$ cat config.mk
export PLATFORM = ihp-sg13g2
export DESIGN_NAME = fetch_queue_flat
export DESIGN_NICKNAME = d
export VERILOG_FILES = /design/src/rtl/fetch_queue_if.sv /design/src/rtl/fetch_queue.sv /design/src/flat_wrapper.sv
export SDC_FILE = /design/constraint.sdc
export NUM_CORES = 1
export LEC_CHECK = 0
export ABC_AREA = 1
export CAP_MARGIN = 20
export CORE_MARGIN = 20
export CORE_UTILIZATION = 50
export CTS_CLUSTER_SIZE = 7
export DETAILED_ROUTE_END_ITERATION = 8
export DONT_BUFFER_PORTS = 1
export PLACE_DENSITY = 0.72
export SYNTH_ARGS = -nofsm -noshare
export SYNTH_HDL_FRONTEND = slang
export SYNTH_SLANG_ARGS = --single-unit
$ cat constraint.sdc
create_clock -name clk -period 2.3 [get_ports clk]
set_input_delay 0.69 -clock clk [delete_from_list [all_inputs] [get_ports clk]]
set_output_delay 0.69 -clock clk [all_outputs]
set_load 0.05 [all_outputs]
$ cat src/rtl/fetch_queue_if.sv
// fetch_queue_if: PC, instruction-memory and decode-side signals of the fetch stage.
interface fetch_queue_if #(
    parameter int ADDR_W = 32,
    parameter int DATA_W = 32
);
    logic              pc_adv;
    logic [ADDR_W-1:0] pc_in;
    logic              redirect;
    logic              imem_req_valid;
    logic              imem_req_ready;
    logic [ADDR_W-1:0] imem_req_addr;
    logic              imem_rsp_valid;
    logic [DATA_W-1:0] imem_rsp_data;
    logic              id_valid;
    logic              id_ready;
    logic [DATA_W-1:0] id_instr;
    logic [ADDR_W-1:0] id_pc;
    logic              busy;

    modport master (
        input  pc_in, redirect, imem_req_ready, imem_rsp_valid, imem_rsp_data, id_ready,
        output pc_adv, imem_req_valid, imem_req_addr, id_valid, id_instr, id_pc, busy
    );

    modport slave (
        output pc_in, redirect, imem_req_ready, imem_rsp_valid, imem_rsp_data, id_ready,
        input  pc_adv, imem_req_valid, imem_req_addr, id_valid, id_instr, id_pc, busy
    );
endinterface

$ cat src/rtl/fetch_queue.sv
// fetch_queue: issues one imem read per PC, buffers PC-tagged instructions in a FIFO for decode.
module fetch_queue #(
    parameter int DEPTH  = 2,
    parameter int ADDR_W = 32,
    parameter int DATA_W = 32
) (
    input logic          clk,
    input logic          reset,
    fetch_queue_if.master bus
);
    localparam int PW = $clog2(DEPTH);
    localparam int CW = PW + 1;
    localparam logic [CW-1:0] FULL = CW'(DEPTH);
    localparam logic [1:0] IDLE = 2'd0, WAIT = 2'd1, DISCARD = 2'd2;

    logic [1:0]        state, state_next;
    logic [CW-1:0]     count;
    logic [PW-1:0]     wr_ptr, rd_ptr;
    logic [ADDR_W-1:0] pending_pc;
    logic [DATA_W-1:0] instr_q [DEPTH];
    logic [ADDR_W-1:0] pc_q [DEPTH];
    logic              fire, push, pop;

    // At most one request in flight, so count cannot grow past DEPTH.
    assign bus.imem_req_valid = !reset && state == IDLE && count < FULL && !bus.redirect;
    assign bus.imem_req_addr  = {bus.pc_in[ADDR_W-1:2], 2'b00};
    assign fire               = bus.imem_req_valid && bus.imem_req_ready;
    assign bus.pc_adv         = fire;
    assign bus.busy           = state != IDLE;
    assign bus.id_valid       = count != '0;
    assign bus.id_instr       = instr_q[rd_ptr];
    assign bus.id_pc          = pc_q[rd_ptr];
    assign push               = state == WAIT && bus.imem_rsp_valid && !bus.redirect;
    assign pop                = bus.id_valid && bus.id_ready && !bus.redirect;

    always_comb begin
        state_next = state == IDLE ? (fire ? WAIT : IDLE) :
                     state == WAIT ? (bus.imem_rsp_valid ? IDLE : bus.redirect ? DISCARD : WAIT) :
                     (bus.imem_rsp_valid ? IDLE : DISCARD);
    end

    always_ff @(posedge clk) begin
        if (reset) begin
            state      <= IDLE;
            count      <= '0;
            wr_ptr     <= '0;
            rd_ptr     <= '0;
            pending_pc <= '0;
            for (int i = 0; i < DEPTH; i++) begin
                instr_q[i] <= '0;
                pc_q[i]    <= '0;
            end
        end else begin
            state <= state_next;
            if (fire)
                pending_pc <= bus.pc_in;
            if (push) begin
                instr_q[wr_ptr] <= bus.imem_rsp_data;
                pc_q[wr_ptr]    <= pending_pc;
            end
            // A redirect flushes everything; a same-cycle pop is dropped.
            if (bus.redirect) begin
                count  <= '0;
                wr_ptr <= '0;
                rd_ptr <= '0;
            end else begin
                wr_ptr <= wr_ptr + PW'(push);
                rd_ptr <= rd_ptr + PW'(pop);
                count  <= count + CW'(push) - CW'(pop);
            end
        end
    end
endmodule

$ cat src/flat_wrapper.sv
// flat-port wrapper written by rule: the top's interface ports become plain ports
module fetch_queue_flat 
#(
    parameter int DEPTH  = 2,
    parameter int ADDR_W = 32,
    parameter int DATA_W = 32
)
  (clk, reset, bus_pc_in, bus_redirect, bus_imem_req_ready, bus_imem_rsp_valid, bus_imem_rsp_data, bus_id_ready, bus_pc_adv, bus_imem_req_valid, bus_imem_req_addr, bus_id_valid, bus_id_instr, bus_id_pc, bus_busy);
  fetch_queue_if #(.ADDR_W(ADDR_W), .DATA_W(DATA_W)) bus_i ();
  input logic clk;
  input logic reset;
  input wire logic [$bits(bus_i.pc_in)-1:0] bus_pc_in;
  input wire logic [$bits(bus_i.redirect)-1:0] bus_redirect;
  input wire logic [$bits(bus_i.imem_req_ready)-1:0] bus_imem_req_ready;
  input wire logic [$bits(bus_i.imem_rsp_valid)-1:0] bus_imem_rsp_valid;
  input wire logic [$bits(bus_i.imem_rsp_data)-1:0] bus_imem_rsp_data;
  input wire logic [$bits(bus_i.id_ready)-1:0] bus_id_ready;
  output wire logic [$bits(bus_i.pc_adv)-1:0] bus_pc_adv;
  output wire logic [$bits(bus_i.imem_req_valid)-1:0] bus_imem_req_valid;
  output wire logic [$bits(bus_i.imem_req_addr)-1:0] bus_imem_req_addr;
  output wire logic [$bits(bus_i.id_valid)-1:0] bus_id_valid;
  output wire logic [$bits(bus_i.id_instr)-1:0] bus_id_instr;
  output wire logic [$bits(bus_i.id_pc)-1:0] bus_id_pc;
  output wire logic [$bits(bus_i.busy)-1:0] bus_busy;
  assign bus_i.pc_in = bus_pc_in;
  assign bus_i.redirect = bus_redirect;
  assign bus_i.imem_req_ready = bus_imem_req_ready;
  assign bus_i.imem_rsp_valid = bus_imem_rsp_valid;
  assign bus_i.imem_rsp_data = bus_imem_rsp_data;
  assign bus_i.id_ready = bus_id_ready;
  assign bus_pc_adv = bus_i.pc_adv;
  assign bus_imem_req_valid = bus_i.imem_req_valid;
  assign bus_imem_req_addr = bus_i.imem_req_addr;
  assign bus_id_valid = bus_i.id_valid;
  assign bus_id_instr = bus_i.id_instr;
  assign bus_id_pc = bus_i.id_pc;
  assign bus_busy = bus_i.busy;
  fetch_queue #(.DEPTH(DEPTH), .ADDR_W(ADDR_W), .DATA_W(DATA_W)) u_core (.clk(clk), .reset(reset), .bus(bus_i));
endmodule
$ cat ihp-sg13g2_excerpts/config.mk
# From ihp-sg13g2/config.mk (excerpt)
# A value set with ?= is a default, which the design's own settings replace.
export DONT_USE_CELLS += \
sg13g2_lgcp_1 \
sg13g2_sighold \
sg13g2_slgcp_1 \
sg13g2_dfrbp_2
export IO_PLACER_V ?= Metal2
export IO_PLACER_H ?= Metal3
export MIN_ROUTING_LAYER    ?= Metal2
export MAX_ROUTING_LAYER    ?= Metal5
$ cat ihp-sg13g2_excerpts/tech.lef
# From ihp-sg13g2/lef/sg13g2_tech.lef (excerpt)
LAYER Metal1
  TYPE ROUTING ;
  DIRECTION HORIZONTAL ;
  PITCH 0.42 ;
  WIDTH 0.16 ;
END Metal1
LAYER Metal2
  TYPE ROUTING ;
  DIRECTION VERTICAL ;
  PITCH 0.48 ;
  WIDTH 0.20 ;
END Metal2
LAYER Metal3
  TYPE ROUTING ;
  DIRECTION HORIZONTAL ;
  PITCH 0.42 ;
  WIDTH 0.20 ;
END Metal3
LAYER Metal4
  TYPE ROUTING ;
  DIRECTION VERTICAL ;
  PITCH 0.48 ;
  WIDTH 0.20 ;
END Metal4
LAYER Metal5
  TYPE ROUTING ;
  DIRECTION HORIZONTAL ;
  PITCH 0.42 ;
  WIDTH 0.20 ;
END Metal5
# From ihp-sg13g2/lef/sg13g2_stdcell.lef (excerpt)
SITE CoreSite
  CLASS CORE ;
  SIZE 0.48 BY 3.78 ;
END CoreSite
$ cat ihp-sg13g2_excerpts/setRC.tcl
# From ihp-sg13g2/setRC.tcl (excerpt)
# Resistance in kohm and capacitance in pF, per um of wire. Final timing uses extracted values instead.
set_layer_rc -layer Metal2 -resistance 2.53519E-03 -capacitance 1.69121E-04
set_layer_rc -layer Metal3 -resistance 1.54329E-03 -capacitance 1.82832E-04
set_layer_rc -layer Metal4 -resistance 6.31424E-04 -capacitance 1.66454E-04
set_layer_rc -layer Metal5 -resistance 6.84051E-04 -capacitance 8.57431E-05
set_wire_rc -signal -resistance 2.07259E-03 -capacitance 1.73072E-04
set_wire_rc -clock -resistance 2.48603E-03 -capacitance 1.44812E-04
$ cat ihp-sg13g2_excerpts/cells.lib
/* An excerpt, not the whole library; the values are those that the flow read. Cells: for some kinds
   of gate, the type with the most instances after synthesis of the first run. It also covers part
   of the worst setup path after layout of the first run. Delay tables are given for some arcs of
   that path. Everything else is left out. */
/* ihp-sg13g2/lib/sg13g2_stdcell_typ_1p20V_25C.lib */
library (sg13g2_stdcell_typ_1p20V_25C) {
  delay_model : table_lookup;
  capacitive_load_unit (1,pf);
  leakage_power_unit : "1pW";
  time_unit : "1ns";
  voltage_unit : "1V";
  input_threshold_pct_fall : 50;
  input_threshold_pct_rise : 50;
  nom_temperature : 25;
  nom_voltage : 1.2;
  output_threshold_pct_fall : 50;
  output_threshold_pct_rise : 50;
  slew_lower_threshold_pct_fall : 20;
  slew_lower_threshold_pct_rise : 20;
  slew_upper_threshold_pct_fall : 80;
  slew_upper_threshold_pct_rise : 80;
  operating_conditions (sg13g2_stdcell_typ_1p20V_25C) {
    process : 1;
    temperature : 25;
    voltage : 1.2;
  }
  lu_table_template (TIMING_DELAY_7x7ds1) {
    variable_1 : input_net_transition;
    variable_2 : total_output_net_capacitance;
  }
  cell (sg13g2_buf_1) {
    area : 7.2576;
    pin (X) {
      direction : "output";
      function : "A";
      timing () {
        related_pin : "A";
        timing_sense : positive_unate;
        timing_type : combinational;
        cell_rise (TIMING_DELAY_7x7ds1) {
          index_1 ("0.0186, 0.0966, 0.174, 0.3294, 0.6408, 1.263, 2.5074");
          index_2 ("0.001, 0.0234, 0.039, 0.0648, 0.108, 0.18, 0.3");
          values ( \
            "0.0497009, 0.115315, 0.158891, 0.230819, 0.350969, 0.551218, 0.884669", \
            "0.0829743, 0.149228, 0.192875, 0.26469, 0.385024, 0.585176, 0.91895", \
            "0.103788, 0.170779, 0.214343, 0.286279, 0.406452, 0.606907, 0.940268", \
            "0.132908, 0.202704, 0.246186, 0.317797, 0.437829, 0.63809, 0.971759", \
            "0.172056, 0.249008, 0.292117, 0.363637, 0.483223, 0.683356, 1.01661", \
            "0.224761, 0.315172, 0.358203, 0.429152, 0.5489, 0.747993, 1.08054", \
            "0.295565, 0.406667, 0.45348, 0.525325, 0.64542, 0.845755, 1.1786" \
          );
        }
      }
    }
    pin (A) {
      direction : "input";
      capacitance : 0.00226339;
    }
  }
  cell (sg13g2_dfrbpq_1) {
    area : 48.9888;
    cell_leakage_power : 510.516;
    pin (Q) {
      direction : "output";
      function : "IQ";
      timing () {
        related_pin : "CLK";
        timing_sense : non_unate;
        timing_type : rising_edge;
        cell_rise (TIMING_DELAY_7x7ds1) {
          index_1 ("0.0186, 0.0966, 0.174, 0.3294, 0.6408, 1.263, 2.5074");
          index_2 ("0.001, 0.0234, 0.039, 0.0648, 0.108, 0.18, 0.3");
          values ( \
            "0.156312, 0.221556, 0.264872, 0.336742, 0.456284, 0.655461, 0.98727", \
            "0.193883, 0.259702, 0.303134, 0.374646, 0.494267, 0.693571, 1.02603", \
            "0.219552, 0.28525, 0.328671, 0.400172, 0.519756, 0.718981, 1.05283", \
            "0.258003, 0.323679, 0.367198, 0.438686, 0.558207, 0.75734, 1.0894", \
            "0.313349, 0.378983, 0.422406, 0.494019, 0.613563, 0.812697, 1.14462", \
            "0.389671, 0.455303, 0.498808, 0.570266, 0.689911, 0.889149, 1.22102", \
            "0.492522, 0.55849, 0.601935, 0.673454, 0.793027, 0.992345, 1.32417" \
          );
        }
      }
    }
    pin (CLK) {
      direction : "input";
      capacitance : 0.00276968;
    }
    pin (D) {
      direction : "input";
      capacitance : 0.00141962;
    }
    pin (RESET_B) {
      direction : "input";
      capacitance : 0.00508666;
    }
    ff (IQ,IQN) {
      clear : "RESET_B'";
      clocked_on : "CLK";
      next_state : "D";
    }
  }
  cell (sg13g2_inv_1) {
    area : 5.4432;
    cell_leakage_power : 63.0032;
    pin (Y) {
      direction : "output";
      function : "!(A)";
    }
    pin (A) {
      direction : "input";
      capacitance : 0.00286745;
    }
  }
  cell (sg13g2_nand2_1) {
    area : 7.2576;
    cell_leakage_power : 81.2456;
    pin (Y) {
      direction : "output";
      function : "!(A*B)";
      timing () {
        related_pin : "A";
        timing_sense : negative_unate;
        timing_type : combinational;
        cell_fall (TIMING_DELAY_7x7ds1) {
          index_1 ("0.0186, 0.0966, 0.174, 0.3294, 0.6408, 1.263, 2.5074");
          index_2 ("0.001, 0.0234, 0.039, 0.0648, 0.108, 0.18, 0.3");
          values ( \
            "0.0301493, 0.124142, 0.187883, 0.29313, 0.469409, 0.762919, 1.25192", \
            "0.0529312, 0.165599, 0.230177, 0.335584, 0.511926, 0.805905, 1.2946", \
            "0.0657727, 0.201198, 0.27019, 0.377409, 0.55381, 0.84744, 1.33675", \
            "0.083334, 0.257155, 0.338092, 0.455491, 0.636576, 0.930417, 1.41947", \
            "0.108238, 0.339725, 0.442995, 0.58445, 0.789091, 1.09727, 1.58804", \
            "0.142924, 0.458353, 0.594399, 0.778627, 1.03151, 1.38982, 1.91688", \
            "0.191579, 0.617376, 0.80621, 1.05328, 1.38733, 1.84044, 2.47157" \
          );
        }
      }
    }
    pin (A) {
      direction : "input";
      capacitance : 0.00288593;
    }
    pin (B) {
      direction : "input";
      capacitance : 0.00297812;
    }
  }
  cell (sg13g2_o21ai_1) {
    area : 9.072;
    cell_leakage_power : 126.64;
    pin (Y) {
      direction : "output";
      function : "!((A1+A2)*B1)";
    }
    pin (A1) {
      direction : "input";
      capacitance : 0.00337155;
    }
    pin (A2) {
      direction : "input";
      capacitance : 0.0033406;
    }
    pin (B1) {
      direction : "input";
      capacitance : 0.00320963;
    }
  }
}
Cells and area after synthesis of the first run, for the excerpt's cell types
{"cell": "o21ai_1", "n": 194, "area_um2": 1760.0}
{"cell": "nand2_1", "n": 185, "area_um2": 1342.7}
{"cell": "dfrbpq_1", "n": 166, "area_um2": 8132.1}
{"cell": "inv_1", "n": 137, "area_um2": 745.7}
{"cell": "buf_1", "n": 50, "area_um2": 362.9}
{"cell": "types not in the excerpt (19)", "n": 178, "area_um2": 2157.3}
{"cell": "total", "n": 910, "area_um2": 14500.7}

Slew, load and delay along the final worst setup path of the first run
Loads are pin plus wire capacitance. Wire resistance can move a delay away from a plain table lookup.
{"block": "layout_path_start", "kind": "flip-flop to output port", "launch_clock_arrival_ns": 0.3676}
{"cell": "dfrbpq_1", "arc": "CLK to Q", "edges": "rise to rise", "input_wire_delay_ns": 0.0000, "input_slew_ns": 0.0276, "load_pF": 0.0245, "arc_delay_ns": 0.2288, "t_out_ns": 0.5964}
{"cell": "buf_8", "arc": "A to X", "edges": "rise to rise", "input_wire_delay_ns": 0.0002, "input_slew_ns": 0.1052, "load_pF": 0.0623, "arc_delay_ns": 0.1200, "t_out_ns": 0.7166}
{"cell": "buf_1", "arc": "A to X", "edges": "rise to rise", "input_wire_delay_ns": 0.0024, "input_slew_ns": 0.0459, "load_pF": 0.0361, "arc_delay_ns": 0.1626, "t_out_ns": 0.8816}
{"cell": "buf_1", "arc": "A to X", "edges": "rise to rise", "input_wire_delay_ns": 0.0000, "input_slew_ns": 0.1526, "load_pF": 0.0331, "arc_delay_ns": 0.1918, "t_out_ns": 1.0735}
{"cell": "nand2_1", "arc": "A to Y", "edges": "rise to fall", "input_wire_delay_ns": 0.0003, "input_slew_ns": 0.1410, "load_pF": 0.0059, "arc_delay_ns": 0.0879, "t_out_ns": 1.1617}
{"cell": "o21ai_1", "arc": "B1 to Y", "edges": "fall to rise", "input_wire_delay_ns": 0.0001, "input_slew_ns": 0.0643, "load_pF": 0.0056, "arc_delay_ns": 0.0585, "t_out_ns": 1.2202}
{"cell": "buf_1", "arc": "A to X", "edges": "rise to rise", "input_wire_delay_ns": 0.0001, "input_slew_ns": 0.0950, "load_pF": 0.0523, "arc_delay_ns": 0.2285, "t_out_ns": 1.4488}
{"block": "layout_path_end", "t_arrival_ns": 1.4496, "t_required_ns": 1.6100, "path_slack_ns": 0.1604}

==> results.yml, run 1 <==
outcome:
  outcome: "finished with violations"
  violations: "max-fanout violations"
floorplanning:
  initial_core_util: 0.513
  die_w_um: 210
  rows: 44
  core_area_sq_um: 28300
  pin_count: 170
  die_h_um: 210
  dieArea_sq_um: 44200
  nWellTaps: 0
clocking:
  htree_levels: 5
  hold_buffers: 0
  clk_pin_slew_worst_paths_ps: 30
  post-cts-setup-buffer-count: 0
  cts-root-buf: "buf_8"
  cts_resized: 0
  clockBufferDepth: 3
  cts-buffers-inserted: 49
  cts.sinks: 166
  insertion_delay_ps: 370
  tritoncts: "built"
worst_setup_path:
  critical_path.max_fanout: 8
  arrival_ps: 1450
  worstSetupStartpointType: "flip-flop"
  endpoint_kind: "output pin"
  reg2reg_slack_ps: 800
  path_class: "flip-flop to output pin"
  cp.required_ps: 1610
pwr:
  internal-power_w: 0.00607
  seqPwrFrac: 0.555
  swShare: 0.153
  powerDensity_nw_per_um2: 419
  ir_drop_uv: 3650
  p_sw_w: 0.00110
  clkPwrFrac: 0.422
  comb_power_share: 0.022
  cellLeakagePower_nw: 783
cells_and_area:
  num_antenna_cells: 0
  areaGrowthSynthToFinish_pct: 18.0
  nets: 1255
  drive_gt1_frac: 0.0782
grt:
  antenna_found_initial: 0
  grt_first_pass_wirelength_um: 40900
  grt_pass1_vias: 6263
  overflow: 0
  grt_max_degree: 37
  grtUsageTotal: 0.0799
sta:
  setup_viol: 0
  skew_ps: 6.28
  tightest_slew_ps: 547
  fmax_mhz: 467
  rsz0062_at_grt: "false"
  final.period_utilization: 0.930
  slew_viol_final: 0
  whs_ps: 295
  max_slew_margin: 0.782
  period_needed_ps: 2140
  drv_fanout: 1
  fin_setup_tns_ps: 0
  hold_viol_final: 0
place:
  portBuffers: 0
  hpwl_um: 20300
  gp_congestion: 0.528
synthesis:
  synthFlopType: "dfrbpq_1"
  yosysUniqueCellTypes: 24
  netlist_area_sq_um: 14500
  yosys_warnings: 1
  ys_seq_elements: 166
  synthCells: 910
  syn_area_per_cell_sq_um: 15.9
  yosysSeqAreaShare: 0.561
drt:
  firstDrtPassIters: 4
  routed_wl_um: 26300
  routedWlPerCell_um: 22.1
  drc: 0
  routed_via_density: 5.06
  vias: 6019
  first_iter_violations: 260
  detail-route-antenna-nets: 0
hold_path:
  hold_path_class: "flip-flop to flip-flop"
run:
  drv_cap: 0
[per-layer routing]
| metal | vias up | share of wire | GRT usage | wire length [um] |
|---|---|---|---|---|
| Metal3 | 64 | 0.46 | 0.132 | 12100 |
| Metal4 | 0 | 0.011 | 0.000299 | 291 |
| Metal2 | 2644 | 0.53 | 0.194 | 13900 |
| Metal1 | 3311 | - | - | - |
| Metal5 | - | 0 | 0 | 0 |
[per-stage QoR]
step	power (W)	cell area (sq um)	setup slack (ps)	util	std cells
after detailed placement	0.00417	15600	318	0.551	1134
after global placement	0.00416	15600	352	0.551	1134
final	0.00716	17100	160	0.605	1189
after floorplan	0.00421	15700	179	-	1076
after global routing	0.00735	17100	36.7	0.605	1189
after CTS	0.00720	17100	86.9	0.605	1189
[power groups by stage]
stage	clock network (W)	logic (W)	registers, W
after global placement	0	0.000156	0.00401
final	0.00303	0.000161	0.00398
after CTS	0.00306	0.000158	0.00398
after global routing	0.00319	0.000182	0.00398
after detailed placement	0	0.000157	0.00401
after floorplan	0	0.000208	0.00400
[synth_stat cells, types with 5 or more instances]
| cell | instances | area, sq um |
|---|---|---|
| buf_4 | 5 | 72.6 |
| buf_1 | 50 | 363 |
| buf_8 | 22 | 519 |
| buf_16 | 7 | 318 |
| inv_1 | 137 | 746 |
| o21ai_1 | 194 | 1760 |
| dfrbpq_1 | 166 | 8130 |
| nand2_2 | 22 | 240 |
| nor3_1 | 34 | 308 |
| nand2_1 | 185 | 1340 |
| nor2_1 | 69 | 501 |
[kinds of logic (layout without fill, tap and decap cells)]
logic type / Yosys count / in the layout / share of synthesized area
simple gates: 320 / 320 / 0.173
buf+inv: 226 / 339 / 0.143
compound gates: 195 / 195 / 0.122
flops: 166 / 166 / 0.561
other cells: 2 / 168 / 0.00100
xor+xnor: 1 / 1 / 0.00100
[sequential cells by signal, indices dropped and copies added (netlist names)]
| register | flops |
|---|---|
| u_core.pending_pc | 32 |
| u_core.wr_ptr | 1 |
| u_core.count | 2 |
| u_core.rd_ptr | 1 |
| u_core.pc_q | 64 |
| u_core.instr_q | 64 |
| u_core.state | 2 |
[final cells by class]
cell class / instances / area, sq um
flip-flops and latches: 166 / 8130
fillers: 1520 / 11100
repair buffers: 145 / 1170
tie cells: 168 / 1220
inverters: 139 / 767
multi-input cells: 516 / 4290
clock inverters: 6 / 32.7
clock buffers: 49 / 1500
[placed cells by master (no fill, tap or decap)]
cell type  netlist  routed
o21ai_1        194     194
nand2_1        185     185
dfrbpq_1       166     166
tiehi            1     166
inv_1          137     143
buf_1           50     130
nor2_1          69      69
buf_8           22      38
nor3_1          34      34
nand2_2         22      22
buf_16           7      16
buf_2            3       7
nor2_2           3       3
buf_4            5       3
inv_4            2       2
nand4_1          2       2
tielo            1       2
nor3_2           1       1
nand2b_2         1       1
xor2_1           1       1
nand2b_1         1       1
a21oi_1          1       1
nand3_1          1       1
nor2b_1          1       1
[worst max-delay path, cell delays in order, from the launching register on]
cell and delay, ps:
dfrbpq_1 230, buf_8 120, buf_1 160, buf_1 190, nand2_1 90, o21ai_1 60
buf_1 230
[path summary, 6_finish.rpt]
path,from,endpoint,cells past startpoint
max reg2reg,u_core.state[1],u_core.pending_pc[20],10
max,u_core.rd_ptr,bus_id_instr[11],6
min reg2reg,u_core.instr_q[1][0],u_core.instr_q[1][0],2
min,u_core.instr_q[1][0],u_core.instr_q[1][0],2
(Power assumes the default switching activity.)
==> inputs of run 2 (changes only) <==
--- a/config.mk
+++ b/config.mk
@@ -5,14 +5,14 @@
 export SDC_FILE = /design/constraint.sdc
 export NUM_CORES = 1
 export LEC_CHECK = 0
-export ABC_AREA = 1
+export ABC_AREA = 0
+export BUFFER_PORTS_ARGS = -buffer_cell sg13g2_buf_2
 export CAP_MARGIN = 20
 export CORE_MARGIN = 20
 export CORE_UTILIZATION = 50
 export CTS_CLUSTER_SIZE = 7
 export DETAILED_ROUTE_END_ITERATION = 8
-export DONT_BUFFER_PORTS = 1
-export PLACE_DENSITY = 0.72
+export PLACE_DENSITY = 0.79
 export SYNTH_ARGS = -nofsm -noshare
 export SYNTH_HDL_FRONTEND = slang
 export SYNTH_SLANG_ARGS = --single-unit
==> run 2 against run 1 <==
Effect of this change:
- the run still ends with max-fanout violations unresolved
- worst setup slack better by 5.6 ps
- hold slack worse by 0.78 ps
- clock skew hardly changed
- combinational power rose by 60%
- register-to-register slack got worse by 80 ps
- die area up 2.2%
- final cell count increased by 8.2%
- critical endpoint is now bus_pc_adv
==> results.yml, run 2 <==
outcome:
  outcome: "finished with violations"
  violations: "max-fanout violations"
sta:
  tightest_slew_ps: 267
  fmax_mhz: 469
  drv_fanout: 1
  fin_setup_tns_ps: 0
  setup_viol: 0
  rsz0062_at_grt: "false"
  max_slew_margin: 0.893
  slew_viol_final: 0
  skew_ps: 6.36
  hold_viol_final: 0
  final.period_utilization: 0.928
  period_needed_ps: 2130
cells_and_area:
  areaGrowthSynthToFinish_pct: 22.0
  layout_common_cells: "nand2_1, o21ai_1, buf_2"
  stdcell_count: 1287
  num_antenna_cells: 0
  register_area_sq_um: 8130
  nets: 1353
  reg_top3: "u_core.instr_q: 64 flops, u_core.pc_q: 64 flops, u_core.pending_pc: 32 flops"
  fillers: 1469
  multiInputGateArea_sq_um: 4400
  final_common_cell: "nand2_1"
  drive_gt1_frac: 0.214
worst_setup_path:
  rr_worst_depth: 8
  worst_path_most_repeated_cell: "buf_2"
  cp.required_ps: 1610
  path_class: "input port to output pin"
  arrival_ps: 1440
  timing.rr.start: "u_core.state[0]"
  endpoint_kind: "output pin"
  crit_buf_inv: 3
  setup.worst_path.start: "bus_redirect"
  crit_path_max_incr_delay_ps: 280
  cp_slowest_cell: "nand3_1"
  worstSetupStartpointType: "input port"
  path_delay_family: "simple AND/OR/NAND/NOR gates"
  critical_path.max_fanout: 8
  cp.depth: 5
  path_cells: "buf_2 -> nor4_2 -> nand3_1 -> inv_8 -> buf_2"
grt:
  grt_first_pass_wirelength_um: 43000
  antenna_found_initial: 0
  overflow: 0
  grt_pass1_vias: 6604
  grtUsageTotal: 0.0826
  grt_max_degree: 17
clocking:
  insertion_delay_ps: 370
  hold_buffers: 0
  clockBufferDepth: 3
  clk_pin_slew_worst_paths_ps: 20
  cts-root-buf: "buf_8"
  cts-buffers-inserted: 49
  cts.sinks: 166
  tritoncts: "built"
  htree_levels: 5
pwr:
  powerDensity_nw_per_um2: 396
  ir_drop_uv: 5420
  cellLeakagePower_nw: 760
synthesis:
  synth_area_leaders: "dfrbpq_1, o21ai_1, nand2_1, buf_16, inv_1"
  synthCells: 898
  syn_area_per_cell_sq_um: 16.6
  yosysUniqueCellTypes: 27
  synth_area_leader_cell: "dfrbpq_1"
  synth.most_common_cell: "nand2_1"
  netlist_area_sq_um: 14900
  yosys_warnings: 1
  synthTopCellsByCount: "nand2_1, o21ai_1, dfrbpq_1, inv_1, buf_1"
  yosysSeqAreaShare: 0.546
  synthFlopType: "dfrbpq_1"
  ys_seq_elements: 166
  synth_top_area_frac: 0.546
drt:
  firstDrtPassIters: 4
  metal2_length_um: 15500
  routed_via_density: 5.00
  vias: 6431
  drc: 0
  wl_metal4_um: 451
  wl_metal3_um: 12000
  routed_wl_um: 28000
  first_iter_violations: 265
  detail-route-antenna-nets: 0
  routedWlPerCell_um: 21.7
floorplanning:
  nWellTaps: 0
  initial_core_util: 0.520
  die_w_um: 213
  rows: 44
  pin_count: 170
  core_area_sq_um: 28700
  die_h_um: 213
  dieArea_sq_um: 45200
place:
  hpwl_um: 22200
  dp_cells: 1232
  gp_congestion: 0.547
  portBuffers: 167
hold_path:
  holdCritStartpoint: "u_core.pc_q[1][13]"
  hold_path_class: "flip-flop to flip-flop"
  min_path_cells: 2
run:
  drv_cap: 0
## run 2: cell types whose count changed after synthesis, sizes merged, moves of 4 or more
cell and delta:
nand2 +49, nor4 +6, nor3 -34, inv -7, or2 +4, a21oi +34
nor2 -68
## run 2: timing repair
| item | in CTS | in global routing |
|---|---|---|
| setup endpoints to repair | 0 | 4 |
| setup buffers | 0 | 0 |
| gates resized for setup | 0 | 2 |
## run 2: worst paths after layout
kind / end / slack (ps)
hold reg to reg: u_core.pc_q[1][13] / 290
setup / recovery: bus_pc_adv / 170
setup reg to reg: u_core.pending_pc[26] / 720
hold / removal: u_core.pc_q[1][13] / 290
## run 2: metal layers
metal,up-vias,share of wire,GRT usage
Metal1,3519,-,-
Metal2,2799,0.56,0.214
Metal3,113,0.43,0.126
Metal4,0,0.016,0
Metal5,-,0,0
## run 2: kinds of logic after synthesis
logic type	Yosys count	share of synthesized area
buffers and inverters	219	0.158
other	2	0.000974
AO/OA/AOI/OAI	232	0.142
flip-flops	166	0.546
AND/OR/NAND/NOR	276	0.150
XOR/XNOR	3	0.00292
## run 2: stage by stage
stage	hold WS (ps)	area [sq um]	utilization	power [W]	setup slack, ps
detailed placement	286	16600	0.581	0.00424	162
floorplan	272	16100	-	0.00420	411
global route	305	18200	0.635	0.00740	86.6
finish	294	18200	0.635	0.00720	166
global placement	284	16600	0.581	0.00423	183
CTS	295	18200	0.634	0.00724	63.5
## run 2: cell type report
type	instances	share of cell area
clock buffer	49	0.0827
clock inverter	6	0.00180
inverter	132	0.0402
multi-input combinational	511	0.242
sequential	166	0.447
tie	168	0.0670
timing repair buffer	255	0.119
## run 2: worst register-to-register path: stages (launching register included)
cell	delay (ps)
dfrbpq_1	210
nor4_2	180
nand3_1	280
inv_8	70
buf_1	140
buf_1	190
buf_1	200
nand2_1	100
a21oi_1	80
## run 2: where the power goes
group	switching [W]	internal, W
registers	0.0000110	0.00394
logic	0.000185	0.0000725
clock network	0.000925	0.00207
total	0.00112	0.00608
